File: src/rtl/softmax_avg_argmax_if.sv
// Intermediate-result memory port used by the softmax averaging stage.
// The stage drives the master side; the memory answers reads one cycle later.
interface softmax_avg_argmax_if #(
  parameter int unsigned ADDR_W = 16,
  parameter int unsigned DATA_W = 16
);
  logic              rd_en;
  logic [ADDR_W-1:0] rd_addr;
  logic [DATA_W-1:0] rd_data;
  logic              wr_en;
  logic [ADDR_W-1:0] wr_addr;
  logic [DATA_W-1:0] wr_data;

  modport master (
    output rd_en, rd_addr, wr_en, wr_addr, wr_data,
    input  rd_data
  );

  modport slave (
    input  rd_en, rd_addr, wr_en, wr_addr, wr_data,
    output rd_data
  );
endinterface

File: src/rtl/softmax_avg_argmax.sv
// Averages the current softmax vector with up to two previous ones, writes the
// average back, picks the argmax as sleep stage and shifts the history window.
module softmax_avg_argmax #(
  parameter int unsigned NUM_STAGES = 5,
  parameter int unsigned CUR_BASE   = 32,
  parameter int unsigned PREV_BASE  = 57334,
  parameter int unsigned AVG_BASE   = 0
) (
  input  logic                 clk,
  input  logic                 rst,
  input  logic                 start,
  output logic                 busy,
  output logic                 done,
  output logic [2:0]           sleep_stage,
  softmax_avg_argmax_if.master mem
);

  localparam int unsigned ADDR_W = 16;
  localparam int unsigned DATA_W = 16;
  localparam int unsigned COMP_W = 48;
  localparam int unsigned Q_COMP = 21;
  localparam int unsigned N_RD   = 3 * NUM_STAGES;
  localparam int unsigned N_RET  = 2 * NUM_STAGES;
  localparam int unsigned CNT_W  = $clog2(N_RD + 1);
  localparam int unsigned IDX_W  = $clog2(NUM_STAGES);

  localparam logic signed [COMP_W-1:0] RECIP_1 = COMP_W'(2097152);
  localparam logic signed [COMP_W-1:0] RECIP_2 = COMP_W'(1048576);
  localparam logic signed [COMP_W-1:0] RECIP_3 = COMP_W'(699051);
  localparam logic signed [COMP_W-1:0] ROUND_C = COMP_W'(1) <<< (Q_COMP - 1);

  typedef enum logic [2:0] {
    S_IDLE, S_READ, S_AVG, S_RETIRE, S_DONE
  } state_t;

  typedef logic signed [DATA_W-1:0] word_t;

  state_t             state_q, state_d;
  logic [CNT_W-1:0]   cnt_q, cnt_d;
  logic [1:0]         nvalid_q, nvalid_d;
  word_t              cur_q [NUM_STAGES];
  word_t              cur_d [NUM_STAGES];
  word_t              p1_q  [NUM_STAGES];
  word_t              p1_d  [NUM_STAGES];
  word_t              p2_q  [NUM_STAGES];
  word_t              p2_d  [NUM_STAGES];
  logic [2:0]         best_idx_q, best_idx_d;
  word_t              best_val_q, best_val_d;
  logic [2:0]         sleep_stage_q, sleep_stage_d;
  logic               busy_q, busy_d;
  logic               done_q, done_d;
  logic               rd_en_q, rd_en_d;
  logic [ADDR_W-1:0]  rd_addr_q, rd_addr_d;
  logic               wr_en_q, wr_en_d;
  logic [ADDR_W-1:0]  wr_addr_q, wr_addr_d;
  word_t              wr_data_q, wr_data_d;

  // Rounded average of three same-format operands for 1..3 valid entries.
  function automatic word_t avg_of(input word_t a, input word_t b, input word_t c,
                                   input logic [1:0] nv);
    logic signed [COMP_W-1:0] sum;
    logic signed [COMP_W-1:0] recip;
    logic signed [COMP_W-1:0] prod;
    sum = COMP_W'(a) + COMP_W'(b) + COMP_W'(c);
    case (nv)
      2'd0:    recip = RECIP_1;
      2'd1:    recip = RECIP_2;
      default: recip = RECIP_3;
    endcase
    prod = sum * recip + ROUND_C;
    return DATA_W'(prod >>> Q_COMP);
  endfunction

  always_ff @(posedge clk) begin
    if (rst) begin
      state_q       <= S_IDLE;
      cnt_q         <= '0;
      nvalid_q      <= '0;
      best_idx_q    <= '0;
      best_val_q    <= '0;
      sleep_stage_q <= '0;
      busy_q        <= 1'b0;
      done_q        <= 1'b0;
      rd_en_q       <= 1'b0;
      rd_addr_q     <= '0;
      wr_en_q       <= 1'b0;
      wr_addr_q     <= '0;
      wr_data_q     <= '0;
      for (int i = 0; i < int'(NUM_STAGES); i++) begin
        cur_q[i] <= '0;
        p1_q[i]  <= '0;
        p2_q[i]  <= '0;
      end
    end else begin
      state_q       <= state_d;
      cnt_q         <= cnt_d;
      nvalid_q      <= nvalid_d;
      best_idx_q    <= best_idx_d;
      best_val_q    <= best_val_d;
      sleep_stage_q <= sleep_stage_d;
      busy_q        <= busy_d;
      done_q        <= done_d;
      rd_en_q       <= rd_en_d;
      rd_addr_q     <= rd_addr_d;
      wr_en_q       <= wr_en_d;
      wr_addr_q     <= wr_addr_d;
      wr_data_q     <= wr_data_d;
      for (int i = 0; i < int'(NUM_STAGES); i++) begin
        cur_q[i] <= cur_d[i];
        p1_q[i]  <= p1_d[i];
        p2_q[i]  <= p2_d[i];
      end
    end
  end

  logic [CNT_W-1:0] slot;
  logic [IDX_W-1:0] oidx;
  word_t            avg_c;

  always_comb begin
    state_d       = state_q;
    cnt_d         = cnt_q;
    nvalid_d      = nvalid_q;
    best_idx_d    = best_idx_q;
    best_val_d    = best_val_q;
    sleep_stage_d = sleep_stage_q;
    cur_d         = cur_q;
    p1_d          = p1_q;
    p2_d          = p2_q;
    busy_d        = 1'b0;
    done_d        = 1'b0;
    rd_en_d       = 1'b0;
    rd_addr_d     = '0;
    wr_en_d       = 1'b0;
    wr_addr_d     = '0;
    wr_data_d     = '0;
    slot          = cnt_q - CNT_W'(1);
    oidx          = '0;
    avg_c         = '0;

    case (state_q)
      S_IDLE: begin
        if (start) begin
          state_d = S_READ;
          cnt_d   = '0;
        end
      end
      S_READ: begin
        // Read data lags the request by one cycle, so slot = cnt - 1.
        if (cnt_q != '0) begin
          if (slot < CNT_W'(NUM_STAGES)) begin
            cur_d[IDX_W'(slot)] = word_t'(mem.rd_data);
          end else if (slot < CNT_W'(N_RET)) begin
            p1_d[IDX_W'(slot - CNT_W'(NUM_STAGES))] =
              (nvalid_q >= 2'd1) ? word_t'(mem.rd_data) : '0;
          end else begin
            p2_d[IDX_W'(slot - CNT_W'(N_RET))] =
              (nvalid_q >= 2'd2) ? word_t'(mem.rd_data) : '0;
          end
        end
        if (cnt_q == CNT_W'(N_RD)) begin
          state_d = S_AVG;
          cnt_d   = '0;
        end else begin
          cnt_d = cnt_q + CNT_W'(1);
        end
      end
      S_AVG: begin
        if (cnt_q == CNT_W'(NUM_STAGES - 1)) begin
          state_d = S_RETIRE;
          cnt_d   = '0;
        end else begin
          cnt_d = cnt_q + CNT_W'(1);
        end
      end
      S_RETIRE: begin
        if (cnt_q == CNT_W'(N_RET - 1)) begin
          state_d = S_DONE;
          cnt_d   = '0;
        end else begin
          cnt_d = cnt_q + CNT_W'(1);
        end
      end
      S_DONE: begin
        state_d  = S_IDLE;
        nvalid_d = (nvalid_q == 2'd2) ? 2'd2 : nvalid_q + 2'd1;
      end
      default: state_d = S_IDLE;
    endcase

    // Registered outputs are derived from the state being entered.
    busy_d = (state_d != S_IDLE);
    case (state_d)
      S_READ: begin
        if (cnt_d < CNT_W'(N_RD)) begin
          rd_en_d = 1'b1;
          if (cnt_d < CNT_W'(NUM_STAGES))
            rd_addr_d = ADDR_W'(CUR_BASE + 32'(cnt_d));
          else
            rd_addr_d = ADDR_W'(PREV_BASE + 32'(cnt_d) - NUM_STAGES);
        end
      end
      S_AVG: begin
        oidx      = IDX_W'(cnt_d);
        avg_c     = avg_of(cur_q[oidx], p1_q[oidx], p2_q[oidx], nvalid_q);
        wr_en_d   = 1'b1;
        wr_addr_d = ADDR_W'(AVG_BASE + 32'(cnt_d));
        wr_data_d = avg_c;
        // Strict compare keeps the lowest index on ties.
        if (cnt_d == '0 || avg_c > best_val_q) begin
          best_idx_d = 3'(cnt_d);
          best_val_d = avg_c;
        end
      end
      S_RETIRE: begin
        wr_en_d = 1'b1;
        if (cnt_d < CNT_W'(NUM_STAGES)) begin
          oidx      = IDX_W'(cnt_d);
          wr_addr_d = ADDR_W'(PREV_BASE + NUM_STAGES + 32'(cnt_d));
          wr_data_d = p1_q[oidx];
        end else begin
          oidx      = IDX_W'(cnt_d - CNT_W'(NUM_STAGES));
          wr_addr_d = ADDR_W'(PREV_BASE + 32'(cnt_d) - NUM_STAGES);
          wr_data_d = cur_q[oidx];
        end
      end
      S_DONE: begin
        done_d        = 1'b1;
        sleep_stage_d = best_idx_q;
      end
      default: ;
    endcase
  end

  assign busy        = busy_q;
  assign done        = done_q;
  assign sleep_stage = sleep_stage_q;
  assign mem.rd_en   = rd_en_q;
  assign mem.rd_addr = rd_addr_q;
  assign mem.wr_en   = wr_en_q;
  assign mem.wr_addr = wr_addr_q;
  assign mem.wr_data = wr_data_q;

endmodule
File: src/flat_wrapper.sv
// flat-port wrapper written by rule: the top's interface ports become plain ports
module softmax_avg_argmax_flat 
#(
  parameter int unsigned NUM_STAGES = 5,
  parameter int unsigned CUR_BASE   = 32,
  parameter int unsigned PREV_BASE  = 57334,
  parameter int unsigned AVG_BASE   = 0
)
  (clk, rst, start, busy, done, sleep_stage, mem_rd_en, mem_rd_addr, mem_wr_en, mem_wr_addr, mem_wr_data, mem_rd_data);
  softmax_avg_argmax_if mem_i ();
  input  logic clk;
  input  logic rst;
  input  logic start;
  output logic busy;
  output logic done;
  output logic [2:0] sleep_stage;
  output wire logic [$bits(mem_i.rd_en)-1:0] mem_rd_en;
  output wire logic [$bits(mem_i.rd_addr)-1:0] mem_rd_addr;
  output wire logic [$bits(mem_i.wr_en)-1:0] mem_wr_en;
  output wire logic [$bits(mem_i.wr_addr)-1:0] mem_wr_addr;
  output wire logic [$bits(mem_i.wr_data)-1:0] mem_wr_data;
  input wire logic [$bits(mem_i.rd_data)-1:0] mem_rd_data;
  assign mem_rd_en = mem_i.rd_en;
  assign mem_rd_addr = mem_i.rd_addr;
  assign mem_wr_en = mem_i.wr_en;
  assign mem_wr_addr = mem_i.wr_addr;
  assign mem_wr_data = mem_i.wr_data;
  assign mem_i.rd_data = mem_rd_data;
  softmax_avg_argmax #(.NUM_STAGES(NUM_STAGES), .CUR_BASE(CUR_BASE), .PREV_BASE(PREV_BASE), .AVG_BASE(AVG_BASE)) u_core (.clk(clk), .rst(rst), .start(start), .busy(busy), .done(done), .sleep_stage(sleep_stage), .mem(mem_i));
endmodule
File: config.mk
export PLATFORM = asap7
export DESIGN_NAME = softmax_avg_argmax_flat
export DESIGN_NICKNAME = d
export VERILOG_FILES = /design/src/rtl/softmax_avg_argmax_if.sv /design/src/rtl/softmax_avg_argmax.sv /design/src/flat_wrapper.sv
export SDC_FILE = /design/constraint.sdc
export NUM_CORES = 1
export LEC_CHECK = 0
export BUFFER_PORTS_ARGS = -buffer_cell BUFx4_ASAP7_75t_R
export CAP_MARGIN = 10
export CORE_MARGIN = 2
export CORE_UTILIZATION = 35
export CORNER = TC
export CTS_CLUSTER_DIAMETER = 10
export DETAILED_ROUTE_END_ITERATION = 10
export SLEW_MARGIN = 40
export SYNTH_ARGS = -nofsm -noshare
export SYNTH_HDL_FRONTEND = slang
export SYNTH_SLANG_ARGS = --single-unit
File: constraint.sdc
# times in ps, capacitances in fF
create_clock -name clk -period 1970 [get_ports clk]
set_input_delay 197 -clock clk [delete_from_list [all_inputs] [get_ports clk]]
set_output_delay 197 -clock clk [all_outputs]
set_load 5 [all_outputs]
## Yosys cells after proc, flatten, opt, wreduce, memory -nomap -nowiden

Index checks and enable logic that the tools add are counted.

- $add $sub $neg: 13
- Multiply operators: 1
- Magnitude comparators: 15
- Equality and inequality tests: 13
- Muxes and demuxes: 44
- Bitwise logic cells: 9
- Reduce and logical (&&, ||, !) cells: 16

Operators with widths:

| kind | count |
|---|---|
| $mux W16 | 16 |
| $bwmux W80 | 3 |
| $bmux W16 S3 | 4 |
| $demux W16 S3 | 3 |
| $pmux W16 S2 | 2 |
| $mul A48 B48 Y37 | 1 |
| $mux W48 | 1 |
| $pmux W22 S2 | 1 |
| $add A37 B22 Y37 const B | 1 |
| $add A16 B4 Y16 const A | 2 |
| $ge A4 B4 Y1 const B | 5 |
| $not A3 Y4 | 5 |
| $add A17 B16 Y18 | 1 |
| $add A16 B16 Y17 | 1 |
| $gt A16 B16 Y1 | 1 |
| $mux W4 | 4 |
| $pmux W4 S4 | 1 |
| $sub A16 B3 Y16 const B | 1 |
| $eq A3 B2 Y1 const B | 4 |
| $lt A4 B1 Y1 const B | 3 |
| $mux W3 | 4 |
| $pmux W3 S4 | 1 |
| $eq A4 B4 Y1 const B | 2 |
| $lt A4 B3 Y1 const B | 2 |
| 29 further kinds | 42 |

- Flip-flop bits (word level): 323
- Output and inout port bits: 55

## Depth between registers and ports, before layout

Gate-level depths: netlist of run 1.

- Depth after elaboration: 14
- Mapped depth: 60
- Mapped depth without buffers: 52

## Worst setup path after synthesis of run 1

OpenSTA, ideal clock, no wires.

- Kind: input to register
- Start: input start
- End: register u_core.best_val_q[12]
- Arrival time: 1987.8 ps
- Required time: 1952.1 ps
- Path slack: -35.7 ps
- Cell stages on the path: 53
- Path buffers: 4
- Path through: OAI21x1 NAND2x1 NAND2x2 BUFx2 BUFx2 BUFx2 AND2x2 OR3x1 OA21x2 OAI22x1 FAx1 NOR2x1 FAx1 OA22x2 AOI221x1 AO21x1 NAND2x1 AO221x1 (+17 left out) OA22x2 AND3x1 INVx1 OA21x2 OA211x2 NAND2x1 AND4x1 AND3x1 OA211x2 OA21x2 AND5x1 OA21x2 MAJx2 OA211x2 AO211x2 BUFx6f AND3x1 OA21x2

- Longest elaborated chain between the ends: 13
- Elaborated cells on any way between the ends: 23

RTL lines:

| element | RTL line | source |
|---|---|---|
| start: declaration | flat_wrapper.sv:13 | `input logic start;` |
| $mux W4 | softmax_avg_argmax.sv:143 | `if (start) begin` |
| $pmux W4 S4 | softmax_avg_argmax.sv:141 | `case (state_q)` |
| $not A3 Y4 (not written as such) | softmax_avg_argmax.sv:205 | `avg_c = avg_of(cur_q[oidx], p1_q[oidx], p2_q[oidx], nvalid_q);` |
| $bmux W16 S3 | softmax_avg_argmax.sv:205 |  |
| $mux W16 (not written as such) (2 in a row) | softmax_avg_argmax.sv:205 |  |
| $add A16 B16 Y17 | softmax_avg_argmax.sv:64 | `sum = COMP_W'(a) + COMP_W'(b) + COMP_W'(c);` |
| $add A17 B16 Y18 | softmax_avg_argmax.sv:64 |  |
| $mul A48 B48 Y37 | softmax_avg_argmax.sv:70 | `prod = sum * recip + ROUND_C;` |
| $add A37 B22 Y37 | softmax_avg_argmax.sv:70 |  |
| $gt A16 B16 Y1 | softmax_avg_argmax.sv:210 | `if (cnt_d == '0 \|\| avg_c > best_val_q) begin` |
| $logic_or A1 B1 Y1 | softmax_avg_argmax.sv:210 |  |
| $reduce_and A2 Y1 (no source line) | n/a |  |
| end signal: assignment | softmax_avg_argmax.sv:99 | `best_val_q <= best_val_d;` |
| end: declaration | softmax_avg_argmax.sv:48 | `word_t best_val_q, best_val_d;` |

Parallel ways exist; a longest one is shown, timed or not. The select of a mux whose other input is x is not followed.
A chain may end at the register's enable or synchronous reset.

## Worst setup path after layout of run 1

- Start: register u_core.state_q[2]
- End: register u_core.best_val_q[13]

- Longest elaborated chain between the ends: 13
- Elaborated cells on any way between the ends: 29

RTL lines:

| element | RTL line | source |
|---|---|---|
| start: declaration | softmax_avg_argmax.sv:38 | `state_t state_q, state_d;` |
| start signal: assignment | softmax_avg_argmax.sv:95 | `state_q <= state_d;` |
| $eq A3 B2 Y1 (tied with other cells) | softmax_avg_argmax.sv:141 |  |
| $pmux W4 S4 | softmax_avg_argmax.sv:141 |  |
| $not A3 Y4 (not written as such) | softmax_avg_argmax.sv:205 |  |
| $bmux W16 S3 | softmax_avg_argmax.sv:205 |  |
| $mux W16 (not written as such) (2 in a row) | softmax_avg_argmax.sv:205 |  |
| $add A16 B16 Y17 | softmax_avg_argmax.sv:64 |  |
| $add A17 B16 Y18 | softmax_avg_argmax.sv:64 |  |
| $mul A48 B48 Y37 | softmax_avg_argmax.sv:70 |  |
| $add A37 B22 Y37 | softmax_avg_argmax.sv:70 |  |
| $gt A16 B16 Y1 | softmax_avg_argmax.sv:210 |  |
| $logic_or A1 B1 Y1 | softmax_avg_argmax.sv:210 |  |
| $reduce_and A2 Y1 (no source line) | n/a |  |

Parallel ways exist; a longest one is shown, timed or not. The select of a mux whose other input is x is not followed.

==> results.txt, run 1 <==
* Status: finished clean
- Die X: 35.6 um
- In the routed design, unresolved DRC markers number 0.
- Setup repair after global routing missed its margin: false
- Proportion of layout cells with a drive suffix above 1: 0.407
- Derived from the worst setup path, the maximum achievable clock frequency is 0.524 GHz.
* Number of filler cells placed in the layout: 4734
* Setup ws final: 61.7 ps
- Overall routing resource usage: 0.0776
* Gp weighted congestion: 0.583
- Number of hold buffers added after cts: 0
* Wire length of the first global-routing pass: 12800 um
- For this configuration, the core starts out at a cell density of 0.355.
- Headroom to the max-slew limit came out at 0.396.
- Of the synthesized area, sequential elements account for 0.253.
* Avg Cell Area, Syn: 0.123 um2
* Synthesized instance count: 2840
* Highest fanout seen on the critical path: 63
- Arrival time at the worst endpoint: 1996 ps
* Worst ir drop on vdd: 0.00132 V
- The routed design uses 4030 um of M3 wire.
- Net total in the final layout: 2936
- The total overflow left after global routing is 0.
- Via density: 8.23
- Entering global routing, the biggest net connects 93 pins.
- Routed WL per cell: 2.75 um
* Total number of placement rows: 116
- In this run, synthesis produced a sequential element count of 304.
- Worst EP required: 2058 ps
- Top-level port count: 74
- Number of maximum-capacitance violations: 0
- IO buf count: 73
* Kind of launch point of the worst setup path: flip-flop
- Synth unique cells: 51
* Amount of wire on M4 after detailed routing: 811 um
* Largest stage delay on the critical path: 131 ps
- Pwr/cell area: 2070 nW/um2
* Total CTS buffers: 21
- The clock arrives with 10.2 ps of skew.
- TritonCTS built the clock tree.
- Worst setup EP type: flip-flop
* Slew at the pin closest to its max-slew limit: 193 ps
- Wires add up to 8570 um.
- Final antenna-violating net count: 0
- Routed length on M2: 3630 um
* Kind of critical path: reg -> reg
* Fin cells: 3111
* Library cell contributing the largest single delay on the critical path: FAx1_ASAP7_75t_R
- The longest clock path from root to sink contains 3 buffers.
- Setup violations, final: 0
* Placed cells: 3061
- Buffer cell driving the clock tree root: BUFx8_ASAP7_75t_R
- After floorplanning, the core was sized to cover 988 um2.
- Once placement finished, the instance area stood at 359 um2.
- Net count of the mapped netlist: 2969
- Final Hold Violating Endpoints: 0
* PnR Total Power: 0.767 mW
* Height of the die: 35.6 um
- The first detailed-routing pass took 4 iterations.
* Post-route clock period utilization: 0.969
- For the worst-skew pair, the clock arrives at the later sink with an insertion delay of 97 ps.
- Clock tree synthesis found a total of 304 sinks.
* Final std cell area, no fill: 371 um2
* Post-synthesis cell area: 350 um2
- Area of the die: 1270 um2
- After layout, the minimum clock period comes to 1908 ps.
* Half-perimeter wire length after placement: 6300 um
* Class of the tightest hold or removal check: reg -> reg
* DR iter-0 viols: 790
- Via count of the routed design: 25600
- The number of pins with negative max-slew slack in the final report came to 0.
* Antenna diodes: 0
* Warning count from the yosys run: 1
- Pre-CTS setup slack: -33.5 ps
- Final cell utilization of the core: 0.376
- For this design the static power due to leakage is 388 nW.
- Clock transition at the registers of the reported paths: 21 ps
- CTS built an H-tree with a depth of 1.
- Layout overhead on the synthesized area: 5.95%
* Via count of the first global-routing pass: 22000
cell usage after synthesis, drive strengths merged:
master | instances | share of area
NAND3 | 6 | 0.0027
OA221 | 1 | 0.00067
OR5 | 9 | 0.0030
AND2 | 182 | 0.046
AO221 | 25 | 0.010
AO32 | 6 | 0.0020
OA21 | 122 | 0.036
OR3 | 92 | 0.023
XNOR2 | 117 | 0.054
DFFHQN | 304 | 0.25
NAND2 | 304 | 0.076
BUF | 229 | 0.049
AND5 | 5 | 0.0017
OAI21 | 21 | 0.0070
AOI211 | 7 | 0.0035
AOI22 | 7 | 0.0029
FA | 110 | 0.064
OA22 | 4 | 0.0017
TIELO | 1 | 0.00012
OR4 | 15 | 0.0044
MAJ | 42 | 0.016
AO222 | 1 | 0.00050
OR2 | 64 | 0.016
NOR2 | 53 | 0.013
OA211 | 294 | 0.098
OA31 | 5 | 0.0031
AND4 | 8 | 0.0023
AND3 | 180 | 0.045
OAI22 | 53 | 0.022
AO31 | 3 | 0.0020
XOR2 | 73 | 0.033
NOR3 | 6 | 0.0027
AO21 | 179 | 0.045
AOI221 | 2 | 0.0012
AO211 | 11 | 0.0073
AOI21 | 54 | 0.018
OA33 | 3 | 0.0012
AO22 | 11 | 0.0041
INV | 231 | 0.029
state kept, by name (all words and copies together) (netlist names), 4 cells and up:
register / cells
u_core.mem.wr_addr: 7
u_core.p2_q: 80
u_core.mem.rd_addr: 8
u_core.cnt_q: 4
u_core.cur_q: 80
u_core.best_val_q: 16
u_core.p1_q: 80
u_core.mem.wr_data: 16
layer usage:
metal  GRT usage  vias to the layer above  share of wire
M1             -                     9484              -
M3         0.151                     1384           0.47
M6       0.00167                        0         0.0022
M4        0.0184                       76          0.095
M7             0                        -              0
M5       0.00577                        2         0.0090
M2         0.201                    14700           0.42
cell usage in the layout (no fill, tap or decap), types with 11 or more instances in the layout:
cell type / netlist / final
OAI21x1_ASAP7_75t_R: 21 / 21
AOI21x1_ASAP7_75t_R: 54 / 54
OR4x1_ASAP7_75t_R: 15 / 15
NAND2x1_ASAP7_75t_R: 303 / 298
OR2x2_ASAP7_75t_R: 64 / 64
NOR2x1_ASAP7_75t_R: 52 / 52
AO211x2_ASAP7_75t_R: 11 / 12
MAJx2_ASAP7_75t_R: 42 / 42
XOR2x2_ASAP7_75t_R: 73 / 73
FAx1_ASAP7_75t_R: 110 / 110
OAI22x1_ASAP7_75t_R: 53 / 53
AND3x1_ASAP7_75t_R: 180 / 180
AO221x1_ASAP7_75t_R: 24 / 24
OR3x1_ASAP7_75t_R: 91 / 91
BUFx3_ASAP7_75t_R: 7 / 78
OA21x2_ASAP7_75t_R: 122 / 122
AO21x1_ASAP7_75t_R: 179 / 177
AND2x2_ASAP7_75t_R: 181 / 181
XNOR2x2_ASAP7_75t_R: 114 / 114
BUFx16f_ASAP7_75t_R: 0 / 24
INVx1_ASAP7_75t_R: 226 / 224
BUFx4_ASAP7_75t_R: 1 / 73
DFFHQNx1_ASAP7_75t_R: 304 / 303
OA211x2_ASAP7_75t_R: 294 / 294
AO22x1_ASAP7_75t_R: 11 / 11
through the flow:
step / hold WS, ps / TNS [ps]
2_1_floorplan: 55.4 / 0
3_3_place_gp: 59.9 / -380
3_5_place_dp: 58.9 / -306
4_1_cts: 60.0 / 0
5_1_grt: 63.0 / 0
6_report: 60.1 / 0
logic make-up after synthesis:
| group | Yosys count | share of synthesized area |
|---|---|---|
| flip-flops | 304 | 0.253 |
| adder cells (fa/ha/maj) | 152 | 0.0798 |
| AO/OA/AOI/OAI | 809 | 0.266 |
| XOR/XNOR | 190 | 0.0871 |
| other | 1 | 0.000125 |
| buffers and inverters | 460 | 0.0784 |
| AND/OR/NAND/NOR | 924 | 0.236 |
worst max-delay path, delay by kind of cell (launching register included):
| kind | cells | cell delay [ps] |
|---|---|---|
| XOR/XNOR | 6 | 251 |
| adder cells (fa/ha/maj) | 6 | 393 |
| AND/OR/NAND/NOR | 15 | 516 |
| flip-flops | 1 | 89 |
| AO/OA/AOI/OAI | 16 | 456 |
| buffers and inverters | 5 | 155 |
power breakdown:
group / internal, mW / leakage (nW) / total, mW / switching (mW)
Sequential: 0.184 / 66.6 / 0.185 / 0.000950
Clock: 0.0897 / 14.3 / 0.166 / 0.0767
Combinational: 0.197 / 308 / 0.416 / 0.218
cell type report:
type / instances / area, um2 / area share
repair buffers: 172 / 19.2 / 0.0517
flip-flops and latches: 304 / 88.7 / 0.239
well taps: 291 / 8.49 / 0.0229
clock inverters: 9 / 1.88 / 0.00507
clock buffers: 27 / 7.90 / 0.0213
multi-input cells: 2076 / 235 / 0.632
inverters: 231 / 10.3 / 0.0276
tie cells: 1 / 0.0437 / 0.000118
what timing repair did:
| action | 4_1_cts | 5_1_grt |
|---|---|---|
| setup buffers | 0 | 4 |
| setup endpoints to repair | 0 | 19 |
| resized for setup | 0 | 1 |
worst paths after layout:
kind                                       startpoint                    end  slack (ps)  cells past startpoint
worst min register to register  u_core.best_val_q[14]  u_core.best_val_q[14]          60                      1
worst max register to register      u_core.state_q[2]  u_core.best_val_q[13]          62                     48
worst min-delay path            u_core.best_val_q[14]  u_core.best_val_q[14]          60                      1
worst max-delay path                u_core.state_q[2]  u_core.best_val_q[13]          62                     48
Note: power is estimated with default switching activity, not from simulation.
==> run 2, diff against run 1 <==
CELL_PAD_IN_SITES_DETAIL_PLACEMENT = 2   (was default)
CELL_PAD_IN_SITES_GLOBAL_PLACEMENT = 2   (was default)
CORE_UTILIZATION = 25   (was 35)
PLACE_DENSITY_LB_ADDON = 0.1   (was default)
SLEW_MARGIN = 20   (was 40)
==> results.txt, run 2 (synthesis gave the netlist of run 1 again) <==
* Number of clock sinks seen by CTS: 304
- Wire length of the first global-routing pass: 16400 um
- Amount of wire on M4 after detailed routing: 544 um
* Combinational group share of total power: 0.530
* Number of filler cells placed in the layout: 7115
- Pwr/cell area: 2130 nW/um2
- At the worst endpoint, the arrival time is 1981 ps.
- Slew at the pin closest to its max-slew limit: 225 ps
- Including well taps, the total number of placed cells is 3153.
- In this run the worst path has a maximum fanout of 16.
* Core footprint: 1390 um2
- Compared with the post-synthesis result, the final layout area differs by 7.73%.
* Final routed wirelength across all metal layers: 11500 um
* Final Hold Violating Endpoints: 0
- Largest stage delay on the critical path: 94 ps
- IO buf count: 73
- Gp weighted congestion: 0.567
* First-pass iteration count of the detailed router: 4
* Via density: 8.09
- Fmax: 0.530 GHz
* Routed WL per cell: 3.59 um
- In the final layout, the share of cells above drive strength 1 is 0.416.
* Number of maximum-capacitance violations: 0
* Net total in the final layout: 2974
* Placed cell area: 364 um2
- Once detailed placement completed, the half-perimeter wirelength came to 8660 um.
* Worst EP required: 2065 ps
* P_int: 0.486 mW
- Endpoint of the worst hold-timing path: u_core.best_val_q[14]
- Worst ir drop on vdd: 0.00123 V
- Antenna diodes: 0
* Total number of placement rows: 138
- Capture point of the worst reg-to-reg path: u_core.best_val_q[10]
- Routed length on M2: 5120 um
- Fraction of power spent switching nets: 0.397
- Clock skew on the completed layout was measured at 14.0 ps.
- Final antenna-violating net count: 0
* Most common library cell in the layout ignoring fill and taps: DFFHQNx1_ASAP7_75t_R
- Max Transition Viols Final: 0
- Top Registers: u_core.cur_q x80, u_core.p1_q x80, u_core.p2_q x80
- Counting the buffers created by CTS gives 26.
- STA classifies the critical path startpoint as a flip-flop.
* Setup repair after global routing missed its margin: false
- Maximum clock path buffer count: 3
- Total congestion overflow after global routing: 0
- Setup TNS: 0 ps
* Hold path startpoint: u_core.best_val_q[14]
* H-Tree Depth: 1
* Hold slack: 61.2 ps
* Setup violations, final: 0
* Class of the tightest hold or removal check: reg -> reg
- Measured in cells, the most critical reg-to-reg path has a length of 52.
- After the flow finishes, the layout carries non-filler instances totaling 3210.
* Sequential standard cell area: 88.7 um2
- STA classifies the critical path endpoint as a flip-flop.
* Multi-input combinational cell area: 235 um2
- P_leak: 395 nW
- Worst R2R Setup Slack: 84 ps
- Period minus WS final: 1886 ps
- The floorplan step defined a die boundary enclosing 1720 um2.
* Initial Utilization: 0.252
- Leading cell types in the layout, fill and taps excluded: DFFHQNx1_ASAP7_75t_R (302), NAND2x1_ASAP7_75t_R (298), OA211x2_ASAP7_75t_R (294), INVx1_ASAP7_75t_R (224), AND2x2_ASAP7_75t_R (181)
- The share of total power dissipated in the clock network is 0.239.
- After the first detailed-routing iteration, the DRC count stood at 646.
- The flow ran to the end, and the final reports show no timing, DRC or antenna violations.
* Largest net degree at the start of global routing: 123
- After clock tree synthesis, the clock-pin slew on the worst setup and hold paths is 17 ps.
* Routed length on M3: 5720 um
* Switching power: 0.320 mW
* Die X: 41.4 um
- Measured along the y axis, the die boundary spans 41.4 um.
- Final std cell area, no fill: 377 um2
* Buffer cell driving the clock tree root: BUFx8_ASAP7_75t_R
* Number of DRC violations after detailed routing: 0
- The routed layout has 26000 vias.
- Library cell contributing the largest single delay on the critical path: DFFHQNx1_ASAP7_75t_R
* Via count of the first global-routing pass: 24700
- Later-pin clock latency in the skew report: 107 ps
* Clock tree from TritonCTS: built
- 74 I/O pins were placed.
- Flop pwr share: 0.231
- Post-route clock period utilization: 0.958
- Hold path cells: 1
- Worst max-slew margin expressed relative to the limit: 0.298
- Final cell utilization of the core: 0.271
* Kind of critical path: reg -> reg
- In this run, post-CTS hold repair placed 0 buffers.
* Startpoint of the lowest-slack register-to-register path: u_core.cnt_q[3]
- For this run, the total global-route usage over all layers was measured as 0.0781.
-- run 2: changes by cell type in the layout (fill, tap and decap cells not counted), sizes merged --
| cell | before | now |
|---|---|---|
| CKINVDC | 3 | 7 |
| INV | 237 | 242 |
| BUF | 199 | 234 |
-- run 2: metal layers --
metal,track usage,share of wire
M7,0,0
M6,0,0
M5,0.00670,0.011
M4,0.0132,0.047
M3,0.164,0.50
M2,0.192,0.44
-- run 2: worst max path at each step --
stage	cells after the start	endpoint	from	slack [ps]
after floorplan	53	u_core.best_val_q[12]	start	0.9
after global placement	50	u_core.best_val_q[11]	start	-81
final	52	u_core.best_val_q[10]	u_core.cnt_q[3]	84
after detailed placement	50	u_core.best_val_q[10]	start	-100
after global routing	53	u_core.best_val_q[9]	u_core.state_q[1]	8
after CTS	51	u_core.best_val_q[10]	u_core.cnt_q[1]	6
-- run 2: final cells by class --
cell class | instances | share of cell area
Inverter | 231 | 0.0272
Multi-Input combinational cell | 2076 | 0.622
Tie cell | 1 | 0.000116
Tap cell | 346 | 0.0267
Sequential cell | 304 | 0.235
Clock buffer | 29 | 0.0229
Clock inverter | 18 | 0.0103
Timing Repair Buffer | 205 | 0.0557
-- run 2: stage by stage --
| stage | setup slack [ps] | total power, mW |
|---|---|---|
| 3_5_place_dp | -99.8 | 0.618 |
| 3_3_place_gp | -81.2 | 0.615 |
| 4_1_cts | 6.08 | 0.814 |
| 5_1_grt | 8.16 | 0.838 |
| 6_report | 83.5 | 0.805 |
| 2_1_floorplan | 0.899 | 0.559 |
-- run 2: power groups by stage --
stage	combinational (mW)	clock [mW]	sequential, mW
5_1_grt	0.451	0.202	0.185
4_1_cts	0.432	0.196	0.186
6_report	0.427	0.192	0.186
3_3_place_gp	0.424	0	0.192
3_5_place_dp	0.426	0	0.192
2_1_floorplan	0.368	0	0.191
-- run 2: timing repair --
item | in CTS | in global routing
cloned | 1 | 0
setup buffers | 3 | 5
pin swaps | 3 | 3
resized for setup | 0 | 2
endpoints found under the setup margin | 18 | 19
-- run 2: worst max-delay path, delay by kind of cell, from the launching register on --
kind	cells	cell delay [ps]
adder cells (fa/ha/maj)	6	310
AO/OA/AOI/OAI	18	546
flip-flops	1	94
AND/OR/NAND/NOR	17	536
XOR/XNOR	5	194
buffers and inverters	6	169
==> run 3, diff against run 2 <==
ABC_AREA = 1   (was default)
==> results.txt, run 3 <==
- The min-delay analysis places its worst path in the category reg -> reg.
- The design draws 0.734 mW.
- The first global-routing pass estimated 16500 um of wire.
- Placed cell area: 368 um2
- Timing would allow up to 0.534 GHz.
* Share of the synthesized area in the top cell type: 0.247
- For this run, the total global-route usage over all layers was measured as 0.0765.
* Largest net degree at the start of global routing: 69
- Worst ir drop on vdd: 0.000937 V
* Max Transition Viols Final: 0
- A synthesized cell averages 0.116 um2.
- After synthesis the cells add up to 358 um2.
- Leaving out fill and tap cells, the most frequent cells in the layout are INVx1_ASAP7_75t_R (448), AO21x1_ASAP7_75t_R (326), DFFHQNx1_ASAP7_75t_R (304), NAND2x1_ASAP7_75t_R (288), NOR2x1_ASAP7_75t_R (237).
- The share of total power dissipated in combinational logic is 0.455.
* Library cell contributing the largest single delay on the critical path: FAx1_ASAP7_75t_R
- In this run the deepest clock path goes through 3 buffers.
- The count of buffers added on input and output ports is 73.
- Worst setup EP type: flip-flop
- Die X: 41.9 um
* Height of the die: 41.9 um
* Top-level port count: 74
- The wire-length estimate of the detail-placed layout is 8740 um.
- At the end of routability-driven placement, the weighted congestion stood at 0.557.
- STA puts the critical path data required time at 2058 ps.
- P_int: 0.430 mW
- The die covers 1750 um2.
* Net total in the final layout: 3201
* Critical path's most frequent cell: NAND2x1_ASAP7_75t_R
- Total number of placement rows: 139
- The largest registers in the layout are u_core.cur_q x80, u_core.p1_q x80, u_core.p2_q x80.
- Period minus WS final: 1874 ps
- The final route contains 26300 vias.
* Clock tree from TritonCTS: built
* Net count of the mapped netlist: 3210
* Area fraction in compound gates after synthesis: 0.312
- Post-route clock period utilization: 0.951
* Highest signal layer in the routed design: M5
* Flop pwr share: 0.253
- Routed WL per cell: 3.32 um
* Proportion of layout cells with a drive suffix above 1: 0.256
* Worst max-slew margin expressed relative to the limit: 0.302
- Synth top cells by count: INVx1_ASAP7_75t_R (452), AO21x1_ASAP7_75t_R (326), DFFHQNx1_ASAP7_75t_R (304), NAND2x1_ASAP7_75t_R (288), NOR2x1_ASAP7_75t_R (237)
* Fin cells: 3440
- In this run the number of H-tree levels came out at 1.
- For this run, the number of Yosys warnings is 1.
- In the detailed route, the total length drawn on M3 is 6060 um.
- In this run, distinct cell masters in the synthesized netlist total 42.
* Most common library cell in the layout ignoring fill and taps: INVx1_ASAP7_75t_R
- After the first detailed-routing iteration, the DRC count stood at 535.
- Buffer cell driving the clock tree root: BUFx8_ASAP7_75t_R
- Max Clock Skew: 17.6 ps
* Via count of the first global-routing pass: 25400
- By instance count, the leading cell after synthesis is INVx1_ASAP7_75t_R.
* Kind of critical path: reg -> reg
* Routed length on M2: 4800 um
- Of the total synthesized cell area, the portion taken by AND, OR, NAND and NOR gates is 0.210.
* Total congestion overflow after global routing: 0
- The core region is 1420 um2.
- Compared with the post-synthesis result, the final layout area differs by 6.99%.
- Wires add up to 11400 um.
- In the routed layout, each cell is associated on average with a via count of 7.63.
* Pwr/cell area: 1920 nW/um2
- Top flip-flop cell by instance count after synthesis: DFFHQNx1_ASAP7_75t_R
* Final antenna-violating net count: 0
- Adder and majority gate portion of the synthesized area: 0.0656
- Setup violations, final: 0
- Once placement completed, the tool counted placed cells totaling 3379.
* Highest fanout seen on the critical path: 18
- Clock-pin slew was measured on the worst setup and hold paths at 19 ps.
- Final cell utilization of the core: 0.270
* Synthesized instance count: 3081
* Main combinational cell family by area after synthesis: compound AO/OA/AOI/OAI gates
- After routing the design area is 383 um2.
- After filler insertion, the fill cell instance count of the layout stands at 7493.
* Biggest area consumer among synthesized cells: DFFHQNx1_ASAP7_75t_R
* Antenna diodes: 0
- Kind of launch point of the worst setup path: flip-flop
- First-pass iteration count of the detailed router: 4
- The analysis attributes to cell leakage a power of 375 nW.
- The run finished with clean final reports.
- Yosys reg bits: 304
* Later-pin clock latency in the skew report: 111 ps
- Setup TNS: 0 ps
* Initial Utilization: 0.252
* Fraction of power spent switching nets: 0.414
* Clock share of power: 0.292
- Amount of wire on M4 after detailed routing: 394 um
- Number of DRC violations after detailed routing: 0
- Fraction of synthesized cell area in xor and xnor cells: 0.0677
- Final Hold Violating Endpoints: 0
* Largest stage delay on the critical path: 123 ps
- The number of hold buffers added after CTS was 0.
- Slew at the pin closest to its max-slew limit: 223 ps
* Top cells by area in the synthesized netlist: DFFHQNx1_ASAP7_75t_R (25%), AO21x1_ASAP7_75t_R (8.0%), AOI21x1_ASAP7_75t_R (7.2%)
- Share of synthesized registers carrying an async set or reset: 0
* Arrival time at the worst endpoint: 1962 ps
* Total CTS buffers: 30
* Number of clock sinks seen by CTS: 304
- Sequential cell area fraction in the yosys report: 0.247
* Switching power: 0.304 mW
* Number of maximum-capacitance violations: 0
-- run 3: cell count changes after synthesis, moves of 41 or more --
cell                 before  now
NOR2x1_ASAP7_75t_R       52  237
XNOR2x2_ASAP7_75t_R     114   20
OAI21x1_ASAP7_75t_R      21  147
OA211x2_ASAP7_75t_R     294  158
BUFx2_ASAP7_75t_R       214  173
AND2x2_ASAP7_75t_R      181  115
XOR2x2_ASAP7_75t_R       73  128
OR2x2_ASAP7_75t_R        64    2
AOI21x1_ASAP7_75t_R      54  221
AND3x1_ASAP7_75t_R      180   57
INVx1_ASAP7_75t_R       226  452
AO21x1_ASAP7_75t_R      179  326
-- run 3: timing repair --
| action | in CTS | in global routing |
|---|---|---|
| setup buffers | 0 | 7 |
| gates resized for setup | 0 | 1 |
| endpoints found under the hold margin | 0 | 0 |
| endpoints found under the setup margin | 0 | 19 |
-- run 3: path summary, 6_finish.rpt --
path / depth (start not counted) / slack, ps / to / startpoint
setup / recovery: 55 / 96 / u_core.best_val_q[1] / u_core.state_q[2]
hold / removal: 1 / 53 / u_core.p2_q[3] / u_core.p2_q[3]
setup reg to reg: 55 / 96 / u_core.best_val_q[1] / u_core.state_q[2]
hold reg to reg: 1 / 53 / u_core.p2_q[3] / u_core.p2_q[3]
-- run 3: area by class of cell --
| cell class | instances | area [um2] | area share |
|---|---|---|---|
| tap | 348 | 10.1 | 0.0265 |
| clock buffer | 36 | 10.4 | 0.0271 |
| inverter | 458 | 20.3 | 0.0530 |
| multi-input combinational | 2129 | 235 | 0.613 |
| clock inverter | 16 | 3.73 | 0.00974 |
| sequential | 304 | 88.6 | 0.231 |
| timing repair buffer | 148 | 15.1 | 0.0395 |
| tie | 1 | 0.0437 | 0.000114 |
-- run 3: cells by family (layout without fill, tap and decap cells) --
logic type	after synthesis	in the layout
other	1	1
buffers and inverters	647	658
XOR/XNOR	151	151
AO/OA/AOI/OAI	1045	1045
AND/OR/NAND/NOR	815	815
flip-flops	304	304
adder cells (fa/ha/maj)	118	118
-- run 3: stage by stage --
| stage | hold WS [ps] | setup slack [ps] |
|---|---|---|
| after CTS | 53.1 | 25.1 |
| after global placement | 52.2 | -14.3 |
| final | 52.8 | 96.1 |
| after detailed placement | 53.0 | -21.5 |
| after global routing | 54.1 | -0.255 |
| after floorplan | 50.7 | 126 |
-- run 3: worst max-delay path, delay by kind of cell, from the launching register on --
kind,cells,cell delay (ps)
AOI/OAI and AO/OA,17,439
DFF,1,95
buffers and inverters,10,293
adders and majority gates,4,346
xor gates and xnor gates,2,78
and+or+nand+nor,22,570
-- run 3: routing by layer --
layer	GRT usage	vias to the layer above
M7	0	-
M6	0	0
M5	0.00893	0
M4	0.00925	143
M3	0.173	715
M2	0.174	15600
M1	-	9832
-- run 3: power groups by stage --
stage / clock [mW] / combinational (mW) / sequential (mW)
after floorplan: 0 / 0.286 / 0.192
after global placement: 0 / 0.334 / 0.192
after detailed placement: 0 / 0.337 / 0.192
after CTS: 0.218 / 0.337 / 0.186
after global routing: 0.224 / 0.354 / 0.186
final: 0.214 / 0.334 / 0.186
